--- src/rtl/cpu_pkg.sv ---
// Shared definitions for the fetch/execute sequencer: opcode map, FSM state
// encoding and the instruction-width derivation.
package cpu_pkg;

    localparam int OPCODE_W = 4;

    localparam logic [3:0] OP_ADD  = 4'h0;
    localparam logic [3:0] OP_ADDI = 4'h1;
    localparam logic [3:0] OP_SUB  = 4'h2;
    localparam logic [3:0] OP_SUBI = 4'h3;
    localparam logic [3:0] OP_STA  = 4'h4;
    localparam logic [3:0] OP_JMP  = 4'h5;
    localparam logic [3:0] OP_LDA  = 4'h6;
    localparam logic [3:0] OP_OR   = 4'h7;
    localparam logic [3:0] OP_ORI  = 4'h8;
    localparam logic [3:0] OP_AND  = 4'h9;
    localparam logic [3:0] OP_ANDI = 4'hA;
    localparam logic [3:0] OP_HALT = 4'hF;

    typedef enum logic [2:0] {
        ST_IDLE   = 3'd0,
        ST_FETCH  = 3'd1,
        ST_DECODE = 3'd2,
        ST_EXEC   = 3'd3,
        ST_MEM    = 3'd4,
        ST_WB     = 3'd5,
        ST_HALT   = 3'd6
    } state_t;

    function automatic int instr_width(input int operand_w);
        return OPCODE_W + operand_w;
    endfunction

endpackage

--- src/rtl/cpu_sequencer_if.sv ---
// Bundle of everything the sequencer exchanges with program memory, the control
// unit, the datapath and data RAM. master = sequencer side, slave = environment.
interface cpu_sequencer_if #(
    parameter int ADDR_W    = 4,
    parameter int OPERAND_W = 4,
    parameter int DATA_W    = 8
);
    import cpu_pkg::*;

    localparam int INSTR_W = instr_width(OPERAND_W);

    logic                 run;
    logic [ADDR_W-1:0]    imem_addr;
    logic                 imem_rd;
    logic [INSTR_W-1:0]   imem_data;
    logic [3:0]           opcode;
    logic [OPERAND_W-1:0] operand;
    logic                 mem_read;
    logic                 mem_write;
    logic                 acc_write;
    logic                 pc_load;
    logic                 use_immed;
    logic                 dmem_req;
    logic                 dmem_we;
    logic [OPERAND_W-1:0] dmem_addr;
    logic [DATA_W-1:0]    dmem_rdata;
    logic                 dmem_ack;
    logic [DATA_W-1:0]    mdr_q;
    logic                 alu_b_sel;
    logic                 acc_we;
    logic [ADDR_W-1:0]    pc;
    logic                 halted;

    modport master (
        input  run, imem_data, mem_read, mem_write, acc_write, pc_load, use_immed,
               dmem_rdata, dmem_ack,
        output imem_addr, imem_rd, opcode, operand, dmem_req, dmem_we, dmem_addr,
               mdr_q, alu_b_sel, acc_we, pc, halted
    );

    modport slave (
        output run, imem_data, mem_read, mem_write, acc_write, pc_load, use_immed,
               dmem_rdata, dmem_ack,
        input  imem_addr, imem_rd, opcode, operand, dmem_req, dmem_we, dmem_addr,
               mdr_q, alu_b_sel, acc_we, pc, halted
    );

endinterface

--- src/rtl/cpu_sequencer_pc_reg.sv ---
// Program counter: loads a jump target (truncated or zero-extended to ADDR_W),
// otherwise increments with natural wrap, and holds when not updating.
module pc_reg #(
    parameter int ADDR_W    = 4,
    parameter int OPERAND_W = 4
) (
    input  logic                 clk,
    input  logic                 rst,
    input  logic                 i_update,
    input  logic                 i_load,
    input  logic [OPERAND_W-1:0] i_load_val,
    output logic [ADDR_W-1:0]    o_pc
);

    logic [ADDR_W-1:0] r_pc;
    logic [ADDR_W-1:0] w_load_addr;

    generate
        if (OPERAND_W > ADDR_W) begin : g_trunc
            logic w_unused_hi;
            assign w_unused_hi = ^i_load_val[OPERAND_W-1:ADDR_W];
            assign w_load_addr = i_load_val[ADDR_W-1:0];
        end else if (OPERAND_W == ADDR_W) begin : g_same
            assign w_load_addr = i_load_val;
        end else begin : g_zext
            assign w_load_addr = {{(ADDR_W-OPERAND_W){1'b0}}, i_load_val};
        end
    endgenerate

    always_ff @(posedge clk) begin
        if (rst) begin
            r_pc <= '0;
        end else if (i_update) begin
            r_pc <= i_load ? w_load_addr : r_pc + ADDR_W'(1);
        end
    end

    assign o_pc = r_pc;

endmodule

--- src/rtl/cpu_sequencer.sv ---
// Multi-cycle fetch/execute sequencer: fetches instruction words, presents them to
// the control unit and turns its strobes into timed memory, accumulator and PC actions.
module cpu_sequencer
    import cpu_pkg::*;
#(
    parameter int ADDR_W    = 4,
    parameter int OPERAND_W = 4,
    parameter int DATA_W    = 8
) (
    input  logic            clk,
    input  logic            rst,
    cpu_sequencer_if.master bus
);

    localparam int INSTR_W = instr_width(OPERAND_W);

    state_t               r_state;
    state_t               w_state_next;
    logic [INSTR_W-1:0]   r_ir;
    logic [DATA_W-1:0]    r_mdr;
    logic [ADDR_W-1:0]    w_pc;
    logic [3:0]           w_opcode;
    logic [OPERAND_W-1:0] w_operand;
    logic                 w_mem_op;
    logic                 w_op_phase;

    assign w_opcode   = r_ir[INSTR_W-1 -: OPCODE_W];
    assign w_operand  = r_ir[OPERAND_W-1:0];
    assign w_mem_op   = bus.mem_read | bus.mem_write;
    assign w_op_phase = (r_state == ST_EXEC) || (r_state == ST_MEM) || (r_state == ST_WB);

    always_ff @(posedge clk) begin
        if (rst) begin
            r_state <= ST_IDLE;
            r_ir    <= '0;
            r_mdr   <= '0;
        end else begin
            r_state <= w_state_next;
            if (r_state == ST_DECODE) begin
                r_ir <= bus.imem_data;
            end
            // Acks seen in any other state are deliberately dropped.
            if (r_state == ST_MEM && bus.dmem_ack && bus.mem_read) begin
                r_mdr <= bus.dmem_rdata;
            end
        end
    end

    always_comb begin
        w_state_next = r_state;
        case (r_state)
            ST_IDLE:   if (bus.run) w_state_next = ST_FETCH;
            ST_FETCH:  w_state_next = ST_DECODE;
            ST_DECODE: w_state_next = ST_EXEC;
            ST_EXEC: begin
                if (w_opcode == OP_HALT) w_state_next = ST_HALT;
                else if (w_mem_op)       w_state_next = ST_MEM;
                else                     w_state_next = ST_WB;
            end
            ST_MEM:    if (bus.dmem_ack) w_state_next = ST_WB;
            ST_WB:     w_state_next = bus.run ? ST_FETCH : ST_IDLE;
            ST_HALT:   w_state_next = ST_HALT;
            default:   w_state_next = ST_IDLE;
        endcase
    end

    pc_reg #(
        .ADDR_W    (ADDR_W),
        .OPERAND_W (OPERAND_W)
    ) u_pc_reg (
        .clk        (clk),
        .rst        (rst),
        .i_update   (r_state == ST_WB),
        .i_load     (bus.pc_load),
        .i_load_val (w_operand),
        .o_pc       (w_pc)
    );

    assign bus.imem_addr = w_pc;
    assign bus.imem_rd   = (r_state == ST_FETCH);
    assign bus.opcode    = w_opcode;
    assign bus.operand   = w_operand;
    assign bus.dmem_req  = (r_state == ST_MEM);
    assign bus.dmem_we   = (r_state == ST_MEM) && bus.mem_write;
    assign bus.dmem_addr = w_operand;
    assign bus.mdr_q     = r_mdr;
    assign bus.alu_b_sel = w_op_phase && bus.use_immed;
    assign bus.acc_we    = (r_state == ST_WB) && bus.acc_write;
    assign bus.pc        = w_pc;
    assign bus.halted    = (r_state == ST_HALT);

endmodule

--- src/flat_wrapper.sv ---
// flat-port wrapper written by rule: the top's interface ports become plain ports
module cpu_sequencer_flat import cpu_pkg::*;
#(
    parameter int ADDR_W    = 4,
    parameter int OPERAND_W = 4,
    parameter int DATA_W    = 8
)
  (clk, rst, bus_run, bus_imem_data, bus_mem_read, bus_mem_write, bus_acc_write, bus_pc_load, bus_use_immed, bus_dmem_rdata, bus_dmem_ack, bus_imem_addr, bus_imem_rd, bus_opcode, bus_operand, bus_dmem_req, bus_dmem_we, bus_dmem_addr, bus_mdr_q, bus_alu_b_sel, bus_acc_we, bus_pc, bus_halted);
  cpu_sequencer_if #(.ADDR_W(ADDR_W), .OPERAND_W(OPERAND_W), .DATA_W(DATA_W)) bus_i ();
  input  logic clk;
  input  logic rst;
  input wire logic [$bits(bus_i.run)-1:0] bus_run;
  input wire logic [$bits(bus_i.imem_data)-1:0] bus_imem_data;
  input wire logic [$bits(bus_i.mem_read)-1:0] bus_mem_read;
  input wire logic [$bits(bus_i.mem_write)-1:0] bus_mem_write;
  input wire logic [$bits(bus_i.acc_write)-1:0] bus_acc_write;
  input wire logic [$bits(bus_i.pc_load)-1:0] bus_pc_load;
  input wire logic [$bits(bus_i.use_immed)-1:0] bus_use_immed;
  input wire logic [$bits(bus_i.dmem_rdata)-1:0] bus_dmem_rdata;
  input wire logic [$bits(bus_i.dmem_ack)-1:0] bus_dmem_ack;
  output wire logic [$bits(bus_i.imem_addr)-1:0] bus_imem_addr;
  output wire logic [$bits(bus_i.imem_rd)-1:0] bus_imem_rd;
  output wire logic [$bits(bus_i.opcode)-1:0] bus_opcode;
  output wire logic [$bits(bus_i.operand)-1:0] bus_operand;
  output wire logic [$bits(bus_i.dmem_req)-1:0] bus_dmem_req;
  output wire logic [$bits(bus_i.dmem_we)-1:0] bus_dmem_we;
  output wire logic [$bits(bus_i.dmem_addr)-1:0] bus_dmem_addr;
  output wire logic [$bits(bus_i.mdr_q)-1:0] bus_mdr_q;
  output wire logic [$bits(bus_i.alu_b_sel)-1:0] bus_alu_b_sel;
  output wire logic [$bits(bus_i.acc_we)-1:0] bus_acc_we;
  output wire logic [$bits(bus_i.pc)-1:0] bus_pc;
  output wire logic [$bits(bus_i.halted)-1:0] bus_halted;
  assign bus_i.run = bus_run;
  assign bus_i.imem_data = bus_imem_data;
  assign bus_i.mem_read = bus_mem_read;
  assign bus_i.mem_write = bus_mem_write;
  assign bus_i.acc_write = bus_acc_write;
  assign bus_i.pc_load = bus_pc_load;
  assign bus_i.use_immed = bus_use_immed;
  assign bus_i.dmem_rdata = bus_dmem_rdata;
  assign bus_i.dmem_ack = bus_dmem_ack;
  assign bus_imem_addr = bus_i.imem_addr;
  assign bus_imem_rd = bus_i.imem_rd;
  assign bus_opcode = bus_i.opcode;
  assign bus_operand = bus_i.operand;
  assign bus_dmem_req = bus_i.dmem_req;
  assign bus_dmem_we = bus_i.dmem_we;
  assign bus_dmem_addr = bus_i.dmem_addr;
  assign bus_mdr_q = bus_i.mdr_q;
  assign bus_alu_b_sel = bus_i.alu_b_sel;
  assign bus_acc_we = bus_i.acc_we;
  assign bus_pc = bus_i.pc;
  assign bus_halted = bus_i.halted;
  cpu_sequencer #(.ADDR_W(ADDR_W), .OPERAND_W(OPERAND_W), .DATA_W(DATA_W)) u_core (.clk(clk), .rst(rst), .bus(bus_i));
endmodule
--- config.mk ---
export PLATFORM = asap7
export DESIGN_NAME = cpu_sequencer_flat
export DESIGN_NICKNAME = d
export VERILOG_FILES = /design/src/rtl/cpu_pkg.sv /design/src/rtl/cpu_sequencer_if.sv /design/src/rtl/cpu_sequencer_pc_reg.sv /design/src/rtl/cpu_sequencer.sv /design/src/flat_wrapper.sv
export SDC_FILE = /design/constraint.sdc
export NUM_CORES = 1
export LEC_CHECK = 0
export ABC_AREA = 1
export BUFFER_PORTS_ARGS = -buffer_cell BUFx2_ASAP7_75t_R
export CORE_ASPECT_RATIO = 0.75
export CORE_MARGIN = 2
export CORE_UTILIZATION = 50
export CORNER = BC
export CTS_CLUSTER_DIAMETER = 40
export DETAILED_ROUTE_END_ITERATION = 8
export GPL_ROUTABILITY_DRIVEN = 0
export PLACE_DENSITY_LB_ADDON = 0.1
export SLEW_MARGIN = 20
export SYNTH_ARGS = -nofsm -noshare
export SYNTH_HDL_FRONTEND = slang
export SYNTH_SLANG_ARGS = --single-unit
--- constraint.sdc ---
# times in ps, capacitances in fF
create_clock -name clk -period 220 [get_ports clk]
set_clock_uncertainty 15 [all_clocks]
set_input_delay 33 -clock clk [delete_from_list [all_inputs] [get_ports clk]]
set_output_delay 33 -clock clk [all_outputs]
set_load 10 [all_outputs]
==> impl_metrics.toml, run 1 <==
[status]
outcome = "finished with violations"
violations = "hold timing"

[floorplan]
start_util_pct = 53.2
dieWidth_um = 11.2
ios = 59
dieArea_um2 = 105
die_h_um = 9.38
rows = 19
core_um2 = 36.3

[pwr]
intPower_uw = 271
p_clk_share_pct = 23.4
switchingPower_uw = 157
p_sw_share_pct = 36.7
vdd_drop_max_mv = 5.29
pwr-share-seq_pct = 42.7
p_leak_uw = 0.0154
power_density_nw_per_um2 = 17000
p_comb_share_pct = 34.0

[layout]
fill_cells = 219
drive_above_1_share_pct = 48.0
area_growth_pct = 30.4
nNetsFinal = 251
diodes = 0
postLayoutCoreUtil_pct = 69.3
design_area_um2 = 25.2

[grt]
grt_pass1_wl_um = 699
grt_usage_pct = 5.07
grt_overflow = 0
grt_max_degree = 17
grt_pass1_vias = 1494

[logic_synthesis]
synth_xor_area_share_pct = 0
synth_area_leaders = "DFFHQNx1 35%, AOI21x1 11%, OAI21x1 8.5%"
syn-num-nets = 182
netlist_instances = 157
seq_area_frac_synth_pct = 34.8
synth-compound-area-share_pct = 28.1
netlist_top_cells_count = "26 x INVx1, 23 x DFFHQNx1, 19 x AOI21x1, 16 x NOR2x1, 14 x OAI21x1"
synth_seq_cells = 23
synthFlopType = "DFFHQNx1"
yosys.area_share.simple_pct = 20.4
synth_most_common_cell = "INVx1"
ys_async_sr_fraction_pct = 0
synthAdderAreaFrac_pct = 0
post_synth_num_cell_types = 21
synth_comb_area_leader = "compound AO/OA/AOI/OAI gates"
yosys.area.top_type = "DFFHQNx1"
yosys_warnings = 1
avgSynthCellArea_um2 = 0.123
netlist.area_leader.share_pct = 34.8
netlist_area_um2 = 19.3

[clocking]
cts_tree = "done"
cts.sinks = 23
clockBufferDepth = 2
path_clk_slew_ps = 30
htree_num_levels = 1
clock_latency_ps = 36
clockRootBuffer = "BUFx2"
numCtsBuffers = 3

[worst_setup_path]
crit_arrival_ps = 170
end_kind = "primary output"
crit_type = "flip-flop to primary output"
cp_max_fo = 3
start_kind = "flip-flop"
worstPathRequired_ps = 172
crit_start = "u_core.r_state[0]"
crit-reg2reg-launch = "u_core.r_state[0]"

[sta]
finalHoldViolations = 1
period_minus_slack_ps = 218
tightest_slew_ps = 107
maxSlewViolCount = 0
fmax_mhz = 4590
setup_viol = 0
whs_ps = -0.0169
min_period_over_period_pct = 99.0
fin_tns_setup_ps = 0
rsz0062_at_grt = "true"
max-slew-margin-rel_pct = 66.5

[route]
ant_nets = 0
dr.pass1.iters = 2
drc_errors = 0
wirelength_um = 427
vias_per_cell = 5.75
vias = 1512
wl_per_cell_um = 1.62
first_iter_violations = 26

[hold_path]
hold_start = "rst"
hold_class = "primary input to flip-flop"

[run]
cap_violations = 0

[placement]
hpwlAfterDp_um = 348
placed_area_um2 = 23.2
portBuffers = 58
## kinds of logic after synthesis
| logic type | count (synthesis) |
|---|---|
| AOI/OAI and AO/OA | 49 |
| and+or+nand+nor | 42 |
| DFF | 23 |
| buffers and inverters | 43 |
## cell type report
class,count,area [um2],share of cell area (%)
clock buffer,4,0.452,1.80
inverter,27,1.28,5.10
multi-input combinational,91,9.49,37.7
sequential,23,6.72,26.7
tap,38,1.11,4.41
timing repair buffer,80,6.09,24.2
## flip-flops by register name, indices dropped and copies added (netlist names)
| register | count |
|---|---|
| u_core.u_pc_reg.o_pc | 4 |
| u_core.r_ir | 8 |
| u_core.bus.mdr_q | 8 |
| u_core.r_state | 3 |
## stage by stage
step | worst slack, ps | std cells | power [uW] | hold WS (ps)
floorplan | 26.7 | 157 | 305 | 12.7
global placement | 25.9 | 242 | 321 | 21.2
detailed placement | 20.2 | 242 | 322 | 21.2
CTS | -1.52 | 261 | 427 | 0.268
global route | -2.46 | 263 | 439 | 0.469
finish | 2.29 | 263 | 428 | -0.0169
## critical path, cell delays in order, from the launching register on
cell and delay (ps):
DFFHQNx2 49, INVx1 13, NAND2x1 16, NOR2x1 15, OA21x2 19, BUFx3 20
## placed cells by master (no fill, tap or decap), drive strengths merged
| master | count |
|---|---|
| BUF | 84 |
| INV | 27 |
| DFFHQN | 23 |
| AOI21 | 19 |
| NOR2 | 17 |
| OAI21 | 14 |
| OA21 | 12 |
| AND3 | 8 |
| NAND2 | 8 |
| AND2 | 5 |
| AO21 | 4 |
| OR2 | 2 |
| NOR3 | 1 |
| NAND3 | 1 |
## power groups by stage
| stage | combinational (uW) | sequential, uW | clock [uW] |
|---|---|---|---|
| detailed placement | 131 | 191 | 0 |
| finish | 145 | 183 | 100 |
| CTS | 144 | 183 | 100 |
| global placement | 130 | 191 | 0 |
| global route | 151 | 183 | 105 |
| floorplan | 116 | 189 | 0 |
## path summary, 6_finish.rpt
check / slack, ps / cells past startpoint / endpoint
worst max register to register: 41 / 5 / u_core.r_ir[4]
worst min-delay path: -0.02 / 3 / u_core.r_state[1]
worst min register to register: 22 / 1 / u_core.r_ir[0]
worst max-delay path: 2 / 5 / bus_alu_b_sel
## routing by layer
metal  wire length (um)  global-route usage, %  vias up
M6                    0                      0        0
M3                  191                   9.74      102
M1                    -                      -      621
M7                    0                      0        -
M2                  148                   9.74      748
M5                   39                   2.34        0
M4                   47                   3.09       41
## what timing repair did
action / 4_1_cts / 5_1_grt
setup buffers: 5 / 2
endpoints found under the setup margin: 4 / 2
gates resized for setup: 3 / 1
hold endpoints to repair: 10 / 0
pin swaps: 1 / 1
hold buffers: 10 / 0
(Power assumes the default switching activity.)
==> run 2, diff against run 1 <==
--- a/config.mk
+++ b/config.mk
@@ -19,3 +19,4 @@
 export SYNTH_ARGS = -nofsm -noshare
 export SYNTH_HDL_FRONTEND = slang
 export SYNTH_SLANG_ARGS = --single-unit
+export TNS_END_PERCENT = 1
==> constraint.sdc (replaced) <==
# times in ps, capacitances in fF
create_clock -name clk -period 220 [get_ports clk]
set_clock_uncertainty 15 [all_clocks]
set_input_delay 44 -clock clk [delete_from_list [all_inputs] [get_ports clk]]
set_output_delay 44 -clock clk [all_outputs]
set_load 10 [all_outputs]
==> impl_metrics.toml, run 2 (synthesis results as in run 1) <==
[status]
outcome = "completed"

[clocking]
htree_num_levels = 1
clockRootBuffer = "BUFx2"
path_clk_slew_ps = 29
cts_tree = "done"
clock_latency_ps = 36
clockBufferDepth = 2
numCtsBuffers = 3
cts.sinks = 23

[layout]
nNetsFinal = 244
final_common_cell = "BUFx2"
fill_cells = 205
regArea_um2 = 6.71
multi_input_area_um2 = 9.42
drive_above_1_share_pct = 46.3
final_cell_mix = "57 x BUFx2, 25 x INVx1, 23 x DFFHQNx1"
area_growth_pct = 28.8
diodes = 0

[worst_setup_path]
cpMaxStageDelayCell = "DFFHQNx1"
end_kind = "primary output"
crit_arrival_ps = 155
worstPathRequired_ps = 161
start_kind = "flip-flop"
crit_type = "flip-flop to primary output"
cp_max_fo = 4
slowest_delay_ps = 51
crit_path_cell_trace = "BUFx3 > NAND2x2 > NOR2x1 > BUFx2"

[pwr]
p_comb_share_pct = 33.6
pwr-share-seq_pct = 43.2
vdd_drop_max_mv = 5.37
p_leak_uw = 0.0157
switchingPower_uw = 154
power_density_nw_per_um2 = 17100
p_clk_share_pct = 23.2
intPower_uw = 269
power.total_uw = 424
p_sw_share_pct = 36.4

[floorplan]
ios = 59
dieArea_um2 = 105
start_util_pct = 53.2
core_um2 = 36.3
dieWidth_um = 11.2
rows = 19
die_h_um = 9.38

[sta]
finalHoldViolations = 0
rsz0062_at_grt = "false"
period_minus_slack_ps = 214
setup_viol = 0
max-slew-margin-rel_pct = 66.4
tightest_slew_ps = 108
maxSlewViolCount = 0
fmax_mhz = 4670
min_period_over_period_pct = 97.4
fin_tns_setup_ps = 0

[placement]
portBuffers = 58
hpwlAfterDp_um = 351

[route]
vias_per_cell = 5.59
vias = 1432
ant_nets = 0
first_iter_violations = 12
dr.pass1.iters = 4
wirelength_um = 408
drc_errors = 0
wl_per_cell_um = 1.59
wl_m3_um = 180
dr_wl_m4_um = 46
wl_m2_um = 142

[run]
cap_violations = 0

[grt]
grt_overflow = 0
grt_max_degree = 17
grt_usage_pct = 4.94
grt_pass1_vias = 1416
grt_pass1_wl_um = 671

[hold_path]
hold_class = "primary input to flip-flop"
## run 2: cell types whose count changed in the layout (fill, tap and decap cells not counted)
cell	before	now
BUFx3	13	14
INVx2	0	1
BUFx2	69	57
BUFx6f	1	4
NAND2x2	1	2
DFFHQNx2	1	0
INVx1	26	25
NAND2x1	7	6
NOR3x2	1	0
BUFx4f	0	1
NOR3x1	0	1
DFFHQNx1	22	23
## run 2: worst paths after layout
kind / cells past startpoint / endpoint / start / slack, ps
worst max-delay path: 4 / bus_halted / u_core.r_state[0] / 6
worst min-delay path: 3 / u_core.r_ir[0] / bus_imem_data[0] / 4
worst max register to register: 6 / u_core.r_ir[3] / u_core.r_state[1] / 41
worst min register to register: 1 / u_core.r_ir[0] / u_core.r_ir[0] / 22
## run 2: metrics by stage
| stage | instance area, um2 | hold slack, ps | utilization (%) | worst slack (ps) | std cells |
|---|---|---|---|---|---|
| floorplan | 19.3 | 20.1 | - | 15.7 | 157 |
| global placement | 23.4 | 21.0 | 64.4 | 28.5 | 245 |
| detailed placement | 23.4 | 21.3 | 64.4 | 25.5 | 245 |
| CTS | 24.5 | 3.35 | 67.5 | 0.477 | 254 |
| global route | 24.8 | 2.68 | 68.5 | 0.0773 | 256 |
| finish | 24.8 | 3.74 | 68.5 | 5.69 | 256 |
## run 2: critical path, delay by kind of cell (launching register included)
kind	cells	cell delay (ps)
DFF	1	51
buffers and inverters	2	47
and+or+nand+nor	2	20
## run 2: timing repair
item / CTS / global route
endpoints found under the hold margin: 1 / 0
setup buffers: 4 / 2
hold buffers: 1 / 0
pin swaps: 3 / 3
endpoints found under the setup margin: 3 / 5
gates resized for setup: 10 / 5
## run 2: cell type report
type	count	share of cell area [%]
Tap cell	38	4.46
Multi-Input combinational cell	91	37.9
Timing Repair Buffer	73	23.6
Sequential cell	23	27.0
Clock buffer	4	1.82
Inverter	27	5.22
## run 2: routing by layer
| layer | vias to the layer above | global-route usage (%) | part of all wire (%) |
|---|---|---|---|
| M1 | 608 | - | - |
| M2 | 704 | 9.67 | 35 |
| M3 | 83 | 8.82 | 44 |
| M4 | 37 | 3.40 | 11 |
| M5 | 0 | 2.54 | 9.6 |
| M6 | 0 | 0 | 0 |
| M7 | - | 0 | 0 |
## run 2: power groups by stage
stage | registers, uW | logic [uW] | clock network (uW)
after floorplan | 189 | 116 | 0
after global placement | 189 | 134 | 0
after detailed placement | 189 | 135 | 0
after CTS | 183 | 141 | 101
after global routing | 184 | 148 | 105
final | 183 | 143 | 98.3
